--- config.mk ---
export PLATFORM = asap7
export DESIGN_NAME = adc_capture_ctrl
export DESIGN_NICKNAME = d
export VERILOG_FILES = /design/src/rtl/adc_capture_ctrl.sv
export SDC_FILE = /design/constraint.sdc
export NUM_CORES = 2
export LEC_CHECK = 0
export BUFFER_PORTS_ARGS = -buffer_cell BUFx2_ASAP7_75t_R
export CELL_PAD_IN_SITES_DETAIL_PLACEMENT = 0
export CELL_PAD_IN_SITES_GLOBAL_PLACEMENT = 2
export CORE_MARGIN = 1.5
export CORE_UTILIZATION = 39
export CORNER = BC
export DETAILED_ROUTE_END_ITERATION = 12
export PLACE_DENSITY = 0.82
export SYNTH_ARGS = -nofsm -noshare
export SYNTH_HDL_FRONTEND = slang
export SYNTH_SLANG_ARGS = --single-unit
--- constraint.sdc ---
# times in ps, capacitances in fF
create_clock -name i_clk -period 270 [get_ports i_clk]
set_clock_uncertainty 5 [all_clocks]
set_input_delay 54 -clock i_clk [delete_from_list [all_inputs] [get_ports i_clk]]
set_output_delay 54 -clock i_clk [all_outputs]
set_load 10 [all_outputs]
--- src/rtl/adc_capture_ctrl.sv ---
// adc_capture_ctrl: armed rising-level-crossing capture of DEPTH=2^AW samples into a buffer with a registered read port.
// Define ADC_CAP_AUTO_TRIG_EN to force a trigger after TIMEOUT cycles spent armed.
module adc_capture_ctrl #(
    parameter int DW      = 8,
    parameter int AW      = 8,
    parameter int TIMEOUT = 1000
) (
    input  logic          i_clk,
    input  logic          i_rst,
    input  logic          i_arm,
    input  logic          i_abort,
    input  logic [DW-1:0] i_din,
    input  logic          i_otr_in,
    input  logic [DW-1:0] i_trig_lvl,
    input  logic [AW-1:0] i_rd_addr,
    output logic [DW-1:0] o_rd_data,
    output logic [1:0]    o_state,
    output logic          o_done,
    output logic          o_otr_flag,
    output logic          o_auto_flag
);
    typedef enum logic [1:0] {S_IDLE, S_ARMED, S_CAPTURE, S_DONE} state_t;
    state_t        r_state, w_next;
    logic [DW-1:0] r_prev, r_rd_data;
    logic [DW-1:0] r_mem [2**AW];
    logic [AW-1:0] r_wptr, w_waddr;
    logic          r_otr, r_auto, w_cross, w_force, w_trig, w_we, w_arm_go;

    assign w_cross  = r_prev < i_trig_lvl && i_din >= i_trig_lvl;
    assign w_trig   = r_state == S_ARMED && (w_cross || w_force);
    assign w_we     = !i_abort && (w_trig || r_state == S_CAPTURE);
    assign w_arm_go = !i_abort && i_arm && (r_state == S_IDLE || r_state == S_DONE);
    assign w_waddr  = r_state == S_ARMED ? '0 : r_wptr;

`ifdef ADC_CAP_AUTO_TRIG_EN
    localparam int CW = $clog2(TIMEOUT + 1);
    logic [CW-1:0] r_cnt;
    always_ff @(posedge i_clk) begin
        if (i_rst || w_arm_go)
            r_cnt <= '0;
        else if (r_state == S_ARMED)
            r_cnt <= r_cnt + 1'b1;
    end
    assign w_force = r_cnt == CW'(TIMEOUT - 1);
`else
    assign w_force = 1'b0;
`endif

    always_comb begin
        w_next = r_state;
        case (r_state)
            S_IDLE, S_DONE: w_next = i_arm ? S_ARMED : r_state;
            S_ARMED:        w_next = w_trig ? S_CAPTURE : S_ARMED;
            S_CAPTURE:      w_next = &r_wptr ? S_DONE : S_CAPTURE;
            default:        w_next = S_IDLE;
        endcase
        if (i_abort)
            w_next = S_IDLE;
    end

    always_ff @(posedge i_clk) begin
        if (i_rst) begin
            r_state   <= S_IDLE;
            r_prev    <= '1;
            r_wptr    <= '0;
            r_otr     <= 1'b0;
            r_auto    <= 1'b0;
            r_rd_data <= '0;
        end else begin
            r_state   <= w_next;
            r_prev    <= i_din;
            r_rd_data <= r_mem[i_rd_addr];
            if (w_we)
                r_wptr <= w_waddr + 1'b1;
            r_otr  <= w_arm_go ? 1'b0 : r_otr | (w_we & i_otr_in);
            // a genuine crossing in the timeout cycle is a normal trigger
            r_auto <= w_arm_go ? 1'b0 : r_auto | (w_trig & w_force & !w_cross & !i_abort);
        end
    end

    always_ff @(posedge i_clk) begin
        if (w_we)
            r_mem[w_waddr] <= i_din;
    end

    assign o_rd_data   = r_rd_data;
    assign o_state     = r_state;
    assign o_done      = r_state == S_DONE;
    assign o_otr_flag  = r_otr;
    assign o_auto_flag = r_auto;
endmodule

-- Word level (Yosys, flattened, before mapping)
Memory sizes are Yosys's and may differ from the RTL's. A register that Yosys moved wholly into a read port is not among the register bits.
Cells that the tools add are included.
- bits in registers: 19
- bits in writable memories: 2048
- bits of input ports: 29
- output and inout port bits: 13
- memories: 1
- memory list (memory ; depth ; bits a word ; read ports ; clocked after memory_dff ; wr ports ; RTL line ; source):
    r_mem ; 256 ; 8 ; 1 ; 1 ; 1 ; 25 ; logic [DW-1:0] r_mem [2**AW];
- add/sub/neg operators: 1
- order comparisons: 2
- eq/ne operators: 4
- muxes and demuxes: 7
- bitwise logic cells: 2
- reductions and logical operators: 13
- operators by type and width (operator ; count):
    adder 8 x 1 -> 8 bit, second input constant ; 1
    >= comparator 8 bit ; 1
    less-than comparator 8 bit ; 1
    2-to-1 mux 8 bit ; 1
    AND reduction 8 bit ; 1
    one-hot mux 2 bit (3 select lines) ; 1
    OR reduction 2 bit ; 3
    logical AND 1 bit ; 5
    equality test 2 bit, second input constant ; 2
    2-to-1 mux 2 bit ; 2
    2-to-1 mux 1 bit ; 3
    equality test 2 x 1 -> 1 bit, second input constant ; 1
    zero test 2 bit ; 1
    logical OR 1 bit ; 2
    inequality test 2 bit, second input constant ; 1
    bitwise AND 1 bit ; 1
    zero test 1 bit ; 1
    bitwise OR 1 bit ; 1

-- Longest topological paths before layout
- depth after elaboration: 7
- mapped depth: 13
- depth with buffers taken out: 8

-- Worst setup path after synthesis
Ideal clock, no wire load.
- kind: input to register
- start point: input port i_rd_addr[0]
- end point: register r_rd_data[7] (netlist: o_rd_data[7]) (read register of r_mem)
- arrival time: 269.7 ps
- data required time: 254.9 ps
- slack: -14.8 ps
- cell stages on the path: 10
- path buffers: 4
- path through: BUFx6f > BUFx12f > BUFx4f > BUFx3 > OA211x2 > OA33x2 > OA211x2 > OA33x2 > OR4x1 > OA211x2
- RTL lines (what ; RTL line ; source):
    from (decl) ; 15 ; input logic [AW-1:0] i_rd_addr,
    to (decl) ; 24 ; logic [DW-1:0] r_prev, r_rd_data;

==> out/qor.csv <==
stage,metric,value,unit
status,status,finished with violations,
status,violations,"slew limit, setup timing",
layout,fill_cells,16800,
synth,synthesis.instances,11100,
drt,vias_per_cell,8.59,
timing,fin_ws,-8.09,ps
layout,diodes,0,
drt,drtIter0Drc,2562,
drt,antenna_left,0,
clocking,clockBufferDepth,4,
global_route,grt_pass1_wl,57400,microns
timing,slew_headroom,-0.0873,
clocking,clock_latency,105,ps
critical_path,slowest_delay,40,ps
floorplanning,die_y,63.4,microns
synth,async_reset_ff_frac,0,
layout,drive_above_1_share,0.332,
critical_path,crit_type,in -> reg,
global_route,grt_max_degree,92,
power,p_leak,1150,nW
min_path,min_to,o_state[0]$_SDFFE_PP0P_,
critical_path,start_kind,input pin,
layout,final_util,0.431,
critical_path,crit_slowest_cell,BUFx3,
job,cap_violations,0,
critical_path,crit_path_end_kind,flip-flop,
critical_path,worstReg2RegEnd,r_mem[205][1]$_DFFE_PP_,
synth,synth_nets,11200,
drt,wl_per_cell,3.38,microns
global_route,grt_pass1_vias,88400,
layout,nets,11400,
timing,fmax,3600,MHz
drt,m2Wirelength,15800,microns
floorplanning,dieArea,4020,sq um
synth,yosysSeqAreaShare,0.425,
placed_design,dpl_worst_slack,-94.6,ps
min_path,holdPathStages,6,
timing,period_share,1.03,
placed_design,gp_congestion,0.600,
timing,drv_slew,25,
critical_path,crit_required,366,ps
drt,drc,0,
floorplanning,rows,223,
min_path,hp-start,i_trig_lvl[7],
layout,final_cell_area,1570,sq um
power,ir_worst_vdd,0.00942,V
drt,drt-total-wl,41000,microns
synth,syn-cell-area,1420,sq um
layout,synthToLayoutAreaGrowth,10.2,%
drt,top_layer,M6,
placed_design,place_area,1480,sq um
placed_design,io_buffer_count,40,
floorplanning,start_util,0.391,
floorplanning,core_area,3640,sq um
synth,synthFlopType,DFFHQNx1,
clocking,clkSinkCount,2075,
global_route,track_usage,0.116,
drt,m3WireLength,20000,microns
critical_path,cp_num_buf_inv,5,
critical_path,cp_max_fo,37,
critical_path,worstPathCellList,BUFx8 -> BUFx6f -> BUFx6f -> BUFx3 -> OA211x2 -> OA33x2 -> AND3x1 -> OR3x1 -> AO32x1 -> OA211x2 -> BUFx2,
min_path,hp-class,in -> reg,
synth,ys_ff_latch,2075,
drt,wl_m4,4320,microns
clocking,cts_tree,done,
synth,synth_warnings,1,
critical_path,r2r_cells,10,
floorplanning,die_w,63.4,microns
synth,yosys.cell_types.count,47,
critical_path,crit_arrival,374,ps
clocking,path_clk_slew,18,ps
drt,drt_first_pass_iters,4,
power,total_power,25.3,mW
critical_path,cpLargestDelayFamily,buffers and inverters,
placed_design,hpwl,28400,microns
global_route,grt-ovfl-total,0,
timing,setup_viol,182,
timing,finalCriticalPeriod,278,ps
clocking,cts_inserted_buffers,115,
clocking,cts_root_buf,BUFx16f,
power,power_density,16100,nW/um^2
drt,vias,104000,
synth,syn_avg_cell_area,0.128,sq um
timing,hold_viol,0,
floorplanning,ios,42,
critical_path,rrSetupSlack,-8,ps
timing,tightest_slew,348,ps
timing,rsz0062_at_grt,yes,
critical_path,rr_startpoint,o_state[0]$_SDFFE_PP0P_,
clocking,htree_levels,3,
-- worst min-delay path, cell delays in order --
cell and delay, ps:
BUFx2 12, BUFx3 14, MAJx2 18, AO21x1 17
AND4x1 14, BUFx2 12
-- report_power, final --
part | leakage, nW | internal (mW) | switching, mW
Combinational | 804 | 0.818 | 1.14
Sequential | 276 | 11.6 | 0.0228
Clock | 68.6 | 7.29 | 4.41
-- cell families (layout without fill, tap and decap cells) --
| family | Yosys count | in the layout | share of synthesized area |
|---|---|---|---|
| xor+xnor | 4 | 4 | 0.000451 |
| buf+inv | 1735 | 2044 | 0.0775 |
| flops | 2075 | 2075 | 0.425 |
| other cells | 1 | 1 | 0.0000307 |
| fa+ha+maj | 2 | 2 | 0.000184 |
| simple gates | 3695 | 3703 | 0.230 |
| compound gates | 3631 | 3631 | 0.267 |
-- repair_timing --
item,in CTS,in global routing
setup buffers,2,12
gates resized for setup,56,106
cloned,1,29
hold endpoints to repair,439,0
pin swaps,1,22
setup endpoints to repair,43,628
hold buffers,57,0
-- state kept, by name, indices dropped and copies added (netlist names) --
register and flops:
r_mem 2048, o_rd_data 8, r_prev 8, r_wptr 8, o_state 2, o_otr_flag 1
-- cells in the mapped netlist (2+ instances only) --
cell type,instances,area share
OR3x1,69,0.0042
AOI22x1,2,0.00020
AO221x1,37,0.0038
AND2x4,9,0.00092
INVx1,678,0.021
NOR2x2,3,0.00031
DFFHQNx1,2075,0.43
OA211x2,738,0.061
MAJx2,2,0.00018
OR4x1,114,0.0082
OA22x2,11,0.0011
NAND3x1,2,0.00023
OR2x2,197,0.012
AOI21x1,31,0.0025
AOI211x1,136,0.017
BUFx2,863,0.044
OAI21x1,56,0.0046
AND2x2,270,0.017
AO21x1,1505,0.093
INVx3,2,0.00010
XNOR2x2,4,0.00045
OA221x2,7,0.0011
NOR2x1,783,0.048
AO32x1,12,0.00098
BUFx4f,8,0.00066
OAI22x1,7,0.00072
AO22x1,4,0.00037
AND4x1,21,0.0015
BUFx6f,7,0.00072
OR5x1,4,0.00033
AND3x1,490,0.030
AND5x1,3,0.00025
OA33x2,54,0.0055
NAND2x1,1727,0.11
BUFx3,174,0.011
AO211x2,9,0.0015
OA222x2,4,0.00049
OA21x2,987,0.071
AO33x2,29,0.0030
INVx2,2,0.000082
-- worst max-delay path by stage --
stage                                  startpoint                       to  slack, ps  depth (start not counted)
after global placement               i_rd_addr[0]  o_rd_data[3]$_SDFF_PP0_        -96                         11
after floorplan                      i_rd_addr[0]  o_rd_data[7]$_SDFF_PP0_        -11                         10
after detailed placement             i_rd_addr[0]  o_rd_data[3]$_SDFF_PP0_        -95                         11
after global routing      o_state[1]$_SDFFE_PP0P_  r_mem[228][6]$_DFFE_PP_        -11                         10
final                                i_rd_addr[0]  o_rd_data[2]$_SDFF_PP0_         -8                         11
after CTS                 o_state[1]$_SDFFE_PP0P_               o_state[1]         -8                          3
-- through the flow --
| stage | hold slack [ps] | std cells | setup TNS, ps |
|---|---|---|---|
| after floorplan | 29.7 | 11100 | -51.3 |
| after global placement | 31.4 | 11800 | -5177 |
| after detailed placement | 31.4 | 11800 | -5914 |
| after CTS | 1.46 | 12100 | -50.7 |
| after global routing | 13.0 | 12100 | -1460 |
| final | 19.5 | 12100 | -407 |
-- cells in the final DEF, fill, tap and decap left out, types with 10 or more instances in the layout --
cell / instances
BUFx24: 128
DFFHQNx1: 2070
INVx1: 668
BUFx3: 581
OA33x2: 54
NAND2x1: 1655
BUFx12f: 11
AND3x1: 488
AND2x2: 251
OAI21x1: 56
NAND2x2: 81
BUFx12: 20
OR3x1: 67
AO21x1: 1505
INVx3: 23
AOI21x1: 31
AO221x1: 37
AOI211x1: 136
BUFx16f: 10
AND2x4: 28
BUFx4f: 16
OR4x1: 114
NOR2x1: 777
AO33x2: 29
OA22x2: 11
BUFx2: 97
OA21x2: 987
BUFx6f: 458
OA211x2: 738
AO32x1: 12
AND4x1: 16
OR2x2: 197
-- cell type report --
class	instances	area, sq um	area share
Timing Repair Buffer	1159	130	0.0828
Clock buffer	175	65.1	0.0415
Inverter	682	30.3	0.0193
Clock inverter	28	2.99	0.00191
Multi-Input combinational cell	7340	714	0.456
Tie cell	1	0.0437	0.0000279
Tap cell	671	19.6	0.0125
Sequential cell	2075	605	0.386
-- layer usage --
layer	global-route usage	vias up
M7	0	-
M6	0	0
M5	0.0175	2
M4	0.0256	466
M3	0.239	6507
M2	0.279	59200
M1	-	38000
(Power assumes the default switching activity.)
